[src/rtl/vga_timing_pkg.sv]
// Default 640x480@60 sync timing and the lock FSM encoding shared by the
// VGA sync decoder files.
package vga_timing_pkg;

  localparam int H_TOTAL  = 800;
  localparam int H_SYNC   = 96;
  localparam int H_BACK   = 48;
  localparam int H_ACTIVE = 640;
  localparam int V_TOTAL  = 525;
  localparam int V_SYNC   = 2;
  localparam int V_BACK   = 33;
  localparam int V_ACTIVE = 480;

  typedef enum logic [1:0] {
    SEARCH  = 2'd0,
    MEASURE = 2'd1,
    LOCKED  = 2'd2
  } sync_state_e;

endpackage

[src/rtl/vga_sync_edge.sv]
// Two-flop synchronizer for an asynchronous active-low sync pin, plus a
// one-cycle pulse on its synchronized falling edge.
module vga_sync_edge (
  input  logic clk_i,
  input  logic rst_ni,
  input  logic async_i,
  output logic fall_o
);

  logic meta_q;
  logic sync_q;
  logic prev_q;

  // Flops idle high so a pin already low after reset reads as a fresh edge.
  always_ff @(posedge clk_i or negedge rst_ni) begin
    if (!rst_ni) begin
      meta_q <= 1'b1;
      sync_q <= 1'b1;
      prev_q <= 1'b1;
    end else begin
      meta_q <= async_i;
      sync_q <= meta_q;
      prev_q <= sync_q;
    end
  end

  assign fall_o = prev_q & ~sync_q;

endmodule

[src/rtl/vga_sync_decoder.sv]
// Recovers beam position, blanking and lock from an incoming HS/VS pair.
// Optional VGA_SYNC_STATS_EN adds line_len/frame_lines measurement outputs.
module vga_sync_decoder
  import vga_timing_pkg::sync_state_e;
  import vga_timing_pkg::SEARCH;
  import vga_timing_pkg::MEASURE;
  import vga_timing_pkg::LOCKED;
#(
  parameter int H_TOTAL     = vga_timing_pkg::H_TOTAL,
  parameter int H_SYNC      = vga_timing_pkg::H_SYNC,
  parameter int H_BACK      = vga_timing_pkg::H_BACK,
  parameter int H_ACTIVE    = vga_timing_pkg::H_ACTIVE,
  parameter int V_TOTAL     = vga_timing_pkg::V_TOTAL,
  parameter int V_SYNC      = vga_timing_pkg::V_SYNC,
  parameter int V_BACK      = vga_timing_pkg::V_BACK,
  parameter int V_ACTIVE    = vga_timing_pkg::V_ACTIVE,
  parameter int LOCK_FRAMES = 2
) (
  input  logic       CLK,
  input  logic       RESETN,
  input  logic       HS,
  input  logic       VS,
  output logic [9:0] x,
  output logic [9:0] y,
  output logic       blank,
  output logic       locked,
  output logic       frame_start
`ifdef VGA_SYNC_STATS_EN
  ,
  output logic [9:0] line_len,
  output logic [9:0] frame_lines
`endif
);

  localparam logic [9:0] CNT_MAX = 10'd1023;
  localparam logic [9:0] H_LAST  = 10'(H_TOTAL - 1);
  localparam logic [9:0] V_LAST  = 10'(V_TOTAL - 1);
  localparam logic [9:0] H_START = 10'(H_SYNC + H_BACK);
  localparam logic [9:0] H_END   = 10'(H_SYNC + H_BACK + H_ACTIVE - 1);
  localparam logic [9:0] V_START = 10'(V_SYNC + V_BACK);
  localparam logic [9:0] V_END   = 10'(V_SYNC + V_BACK + V_ACTIVE - 1);
  localparam logic [7:0] LOCK_N  = 8'(LOCK_FRAMES);

  logic        hs_fall;
  logic        vs_fall;
  logic        frame_evt;
  logic        bad_line;
  logic        bad_frame;
  logic        timeout;
  logic        h_act;
  logic        v_act;

  sync_state_e state_q, state_d;
  logic [9:0]  hcnt_q, hcnt_d;
  logic [9:0]  vcnt_q, vcnt_d;
  logic        vs_pend_q, vs_pend_d;
  logic        first_q, first_d;
  logic [7:0]  good_q, good_d;
  logic [9:0]  x_q, x_d;
  logic [9:0]  y_q, y_d;
  logic        blank_q, blank_d;
  logic        locked_q;
  logic        frame_start_q;

  vga_sync_edge u_hs_edge (.clk_i(CLK), .rst_ni(RESETN), .async_i(HS), .fall_o(hs_fall));
  vga_sync_edge u_vs_edge (.clk_i(CLK), .rst_ni(RESETN), .async_i(VS), .fall_o(vs_fall));

  // A VS edge only arms the frame; the frame begins on the following HS edge.
  assign frame_evt = hs_fall & vs_pend_q;
  assign bad_line  = hs_fall & ~first_q & (hcnt_q != H_LAST);
  assign bad_frame = frame_evt & (vcnt_q != V_LAST);
  assign timeout   = (hcnt_q == CNT_MAX);
  assign h_act     = (hcnt_q >= H_START) && (hcnt_q <= H_END);
  assign v_act     = (vcnt_q >= V_START) && (vcnt_q <= V_END);

  // Pixel/line counters and the pending-frame flag.
  always_comb begin
    hcnt_d    = hcnt_q;
    vcnt_d    = vcnt_q;
    vs_pend_d = vs_pend_q;
    if (hs_fall) begin
      hcnt_d = 10'd0;
    end else if (hcnt_q != CNT_MAX) begin
      hcnt_d = hcnt_q + 10'd1;
    end else begin
      hcnt_d = hcnt_q;
    end
    if (frame_evt) begin
      vcnt_d = 10'd0;
    end else if (hs_fall && (vcnt_q != CNT_MAX)) begin
      vcnt_d = vcnt_q + 10'd1;
    end else begin
      vcnt_d = vcnt_q;
    end
    if (vs_fall) begin
      vs_pend_d = 1'b1;
    end else if (frame_evt) begin
      vs_pend_d = 1'b0;
    end else begin
      vs_pend_d = vs_pend_q;
    end
  end

  // Lock FSM: search for a frame start, count good frames, hold while clean.
  always_comb begin
    state_d = state_q;
    good_d  = good_q;
    case (state_q)
      SEARCH: begin
        if (frame_evt) begin
          state_d = MEASURE;
          good_d  = 8'd0;
        end else begin
          state_d = SEARCH;
        end
      end
      MEASURE: begin
        if (bad_line || bad_frame || timeout) begin
          state_d = SEARCH;
        end else if (frame_evt) begin
          good_d = good_q + 8'd1;
          if ((good_q + 8'd1) == LOCK_N) begin
            state_d = LOCKED;
          end else begin
            state_d = MEASURE;
          end
        end else begin
          state_d = MEASURE;
        end
      end
      LOCKED: begin
        if (bad_line || bad_frame || timeout) begin
          state_d = SEARCH;
        end else begin
          state_d = LOCKED;
        end
      end
      default: state_d = SEARCH;
    endcase
    // The line in progress when SEARCH is entered has an unknown start.
    if ((state_q != SEARCH) && (state_d == SEARCH)) begin
      first_d = 1'b1;
    end else if (hs_fall) begin
      first_d = 1'b0;
    end else begin
      first_d = first_q;
    end
  end

  // Position and blanking outputs.
  always_comb begin
    blank_d = 1'b1;
    x_d     = 10'd0;
    y_d     = 10'd0;
    if (locked_q && h_act && v_act) begin
      blank_d = 1'b0;
      x_d     = hcnt_q - H_START;
      y_d     = vcnt_q - V_START;
    end else begin
      blank_d = 1'b1;
      x_d     = 10'd0;
      y_d     = 10'd0;
    end
  end

  // State and output registers.
  always_ff @(posedge CLK or negedge RESETN) begin
    if (!RESETN) begin
      state_q       <= SEARCH;
      hcnt_q        <= 10'd0;
      vcnt_q        <= 10'd0;
      vs_pend_q     <= 1'b0;
      first_q       <= 1'b1;
      good_q        <= 8'd0;
      x_q           <= 10'd0;
      y_q           <= 10'd0;
      blank_q       <= 1'b1;
      locked_q      <= 1'b0;
      frame_start_q <= 1'b0;
    end else begin
      state_q       <= state_d;
      hcnt_q        <= hcnt_d;
      vcnt_q        <= vcnt_d;
      vs_pend_q     <= vs_pend_d;
      first_q       <= first_d;
      good_q        <= good_d;
      x_q           <= x_d;
      y_q           <= y_d;
      blank_q       <= blank_d;
      locked_q      <= (state_d == LOCKED);
      frame_start_q <= frame_evt;
    end
  end

  assign x           = x_q;
  assign y           = y_q;
  assign blank       = blank_q;
  assign locked      = locked_q;
  assign frame_start = frame_start_q;

`ifdef VGA_SYNC_STATS_EN
  logic [9:0] line_len_q;
  logic [9:0] frame_lines_q;

  // Measured line length and frame height from the last completed period.
  always_ff @(posedge CLK or negedge RESETN) begin
    if (!RESETN) begin
      line_len_q    <= 10'd0;
      frame_lines_q <= 10'd0;
    end else begin
      line_len_q    <= hs_fall   ? hcnt_q : line_len_q;
      frame_lines_q <= frame_evt ? vcnt_q : frame_lines_q;
    end
  end

  assign line_len    = line_len_q;
  assign frame_lines = frame_lines_q;
`endif

endmodule

[config.mk]
export PLATFORM = ihp-sg13g2
export DESIGN_NAME = vga_sync_decoder
export DESIGN_NICKNAME = d
export VERILOG_FILES = /design/src/rtl/vga_timing_pkg.sv /design/src/rtl/vga_sync_edge.sv /design/src/rtl/vga_sync_decoder.sv
export SDC_FILE = /design/constraint.sdc
export NUM_CORES = 1
export LEC_CHECK = 0
export ABC_AREA = 1
export BUFFER_PORTS_ARGS = -buffer_cell sg13g2_buf_2
export CORE_ASPECT_RATIO = 0.7
export CORE_UTILIZATION = 40
export DETAILED_ROUTE_END_ITERATION = 12
export PLACE_DENSITY = 0.7
export RECOVER_POWER = 100
export SETUP_SLACK_MARGIN = 0.2
export SYNTH_ARGS = -nofsm -noshare
export SYNTH_HDL_FRONTEND = slang
export SYNTH_HIERARCHICAL = 1
export SYNTH_SLANG_ARGS = --single-unit
[constraint.sdc]
create_clock -name CLK -period 1.4 [get_ports CLK]
set_input_delay 0.21 -clock CLK [delete_from_list [all_inputs] [get_ports CLK]]
set_output_delay 0.21 -clock CLK [all_outputs]
set_load 0.02 [all_outputs]
==> impl_metrics.yaml <==
power_and_ir_drop:
  power.leakage_nw: 392
  peakVddDrop_uv: 5820
  power.density_mw_per_mm2: 685
die:
  core_mm2: 0.0119
  io_pins: 27
  fp-row-count: 24
  dieArea_mm2: 0.0212
  tap_cells: 0
  die_x_um: 167
  die_h_um: 127
  floorplan.initialDensity_pct: 40.8
synth:
  synth-warning-count: 5
  syn_area_mm2: 0.00487
  synth.net_count: 307
  ys_top_cells_by_area: "dfrbpq_1, nand2_1, nand3_1, nor2_1, a21oi_1"
  ys_types: 23
  ys_top_cells_by_count: "dfrbpq_1, nand2_1, inv_1"
  synth_top_cell_by_area: "dfrbpq_1"
  synthFlopType: "dfrbpq_1"
  netlist.area_leader.share_pct: 59.4
  synth_most_common_cell: "dfrbpq_1"
  ys_seq_area_share_pct: 59.4
  synthCells: 303
  synth.avg_cell_area_um2: 16.1
  ys_ff_latch: 59
timing:
  setup_viol_count_final: 0
  tns_ns: 0
  finalHoldViolCount: 0
  drv_slew: 0
  finalCritPeriodShare_pct: 88.3
  clock_skew_ns: 0.00520
  period_minus_slack_ns: 1.24
  drv_fanout: 1
  max_slew_margin_pct: 90.9
  tightest_slew_ns: 0.229
  rsz0062_at_grt: "true"
  finalWorstSetupSlack_ns: 0.164
  max_freq_mhz: 809
  hold_slack_ns: 0.193
worst_setup_path:
  path_max_fanout: 8
  crit_required_ns: 1.62
  critPathLaunch: "hcnt_q[1]"
  critical_path_buf_inv_count: 2
  critical_path.top_delay_family: "simple AND/OR/NAND/NOR gates"
  timing.rr.start: "hcnt_q[1]"
  cp_common_cell: "nand2_2"
  worst-setup-path-type: "reg2reg"
  crit_path_max_incr_delay_ns: 0.20
  crit_path_start_kind: "flip-flop"
  crit_chain: "nand3_1, buf_1, nor3_2, nand2_2, a21oi_2, nand2_2, nand2_2, nand2_2, buf_8, nand2_2, nand2_2"
  endpoint_kind: "flip-flop"
  worst_ep_arrival_time_ns: 1.45
  crit_slowest_cell: "dfrbpq_2"
place:
  dp_hpwl_mm: 5.82
  place.gp.congestion: 0.486
  io_buffers: 25
  place_ws_ns: 0.120
cts:
  cts.sinks: 59
  clockBufferDepth: 2
  cts_htree_levels: 4
  clock_latency_ns: 0.33
  cts_buffers: 17
  clk_pin_slew_worst_paths_ns: 0.03
  tritoncts: "done"
  cts_root_buf: "buf_4"
cells_and_area:
  areaGrowthSynthToFinish_pct: 25.2
  seqCellArea_mm2: 0.00291
  nets: 402
  nFillCells: 715
  diodes: 0
  drive_above_1_share_pct: 15.8
  multi_input_area_mm2: 0.00181
outcome:
  violations: "max-fanout violations"
  status: "finished, violations left"
routing:
  first_pass_iters: 4
  via_count: 2274
  drtAntennaViolNets: 0
  viasPerCell: 5.53
  routedWlPerCell_um: 20.1
  routed_wl_mm: 8.25
  first_iter_violations: 169
  drc: 0
grt:
  grt_pass1_wl_mm: 13.4
  grt.total_usage_pct: 5.58
  grt-ovfl-total: 0
  grt_pass1_vias: 2375
  grt_max_degree: 17
  antenna_found_initial: 0
flow_run:
  drv_cap: 0
min_path:
  min_path_type: "reg2reg"
  min_from: "u_hs_edge/meta_q"
-- timing repair --
item / in CTS / in global routing
setup buffers: 6 / 22
endpoints found under the setup margin: 28 / 41
gates resized for setup: 6 / 39
pin swaps: 3 / 12
endpoints found under the hold margin: 2 / 0
hold buffers: 2 / 0
-- flip-flops by register name (all words and copies together) (netlist names), 8 cells and up --
register  flops
vcnt_q       10
hcnt_q       10
y             9
x            10
good_q        8
-- final cells by class --
class | instances | share of cell area, %
sequential | 59 | 47.7
clock buffer | 27 | 7.62
clock inverter | 5 | 0.447
tie | 1 | 0.119
timing repair buffer | 80 | 10.9
multi-input combinational | 200 | 29.6
inverter | 39 | 3.57
-- where the power goes --
group	total (W)	internal (W)	switching, W
Clock	0.00146	0.000950	0.000509
Sequential	0.00243	0.00239	0.0000379
Combinational	0.000286	0.000119	0.000168
-- worst paths after layout --
kind	to	slack, ns	depth (start not counted)
worst min register to register	u_hs_edge/sync_q	0.19	0
max in group asynchronous	vcnt_q[3]	0.69	3
worst max-delay path	good_q[5]	0.16	11
worst min-delay path	u_hs_edge/sync_q	0.19	0
worst max register to register	good_q[5]	0.16	11
min in group asynchronous	x[9]	0.20	1
-- stage by stage --
stage / cells / power (W) / area (um2) / util [%]
floorplan: 303 / 0.00259 / 4870 / -
global placement: 349 / 0.00267 / 5260 / 44.1
detailed placement: 349 / 0.00267 / 5260 / 44.1
CTS: 389 / 0.00416 / 5860 / 49.1
global route: 411 / 0.00434 / 6090 / 51.1
finish: 411 / 0.00417 / 6090 / 51.1
-- layout by cell type (no fill, tap or decap), types with 3 or more instances in the layout --
cell type	instances
a21oi_1	23
nand2_2	19
xnor2_1	3
nand4_1	3
nor2b_1	8
o21ai_1	12
nand3_1	27
nand2_1	40
inv_1	41
buf_8	19
nand2b_1	4
nor3_1	13
inv_2	3
a21o_1	3
nor2_1	33
buf_1	80
dfrbpq_2	10
buf_2	4
dfrbpq_1	49
-- per-layer routing --
layer | global-route usage, % | part of all wire (%) | wire, um | vias to the layer above
Metal5 | 0 | 0 | 0 | -
Metal4 | 0 | 1.5 | 121 | 0
Metal3 | 9.85 | 49 | 4010 | 36
Metal2 | 12.8 | 50 | 4120 | 1006
Metal1 | - | - | - | 1232
-- kinds of logic after synthesis --
group | count (synthesis) | synth area share (%)
xor+xnor | 4 | 1.19
simple gates | 154 | 25.9
mux | 1 | 0.373
flops | 59 | 59.4
buf+inv | 43 | 5.03
other cells | 1 | 0.149
compound gates | 41 | 7.98
Power figures use the tool's default switching activity.
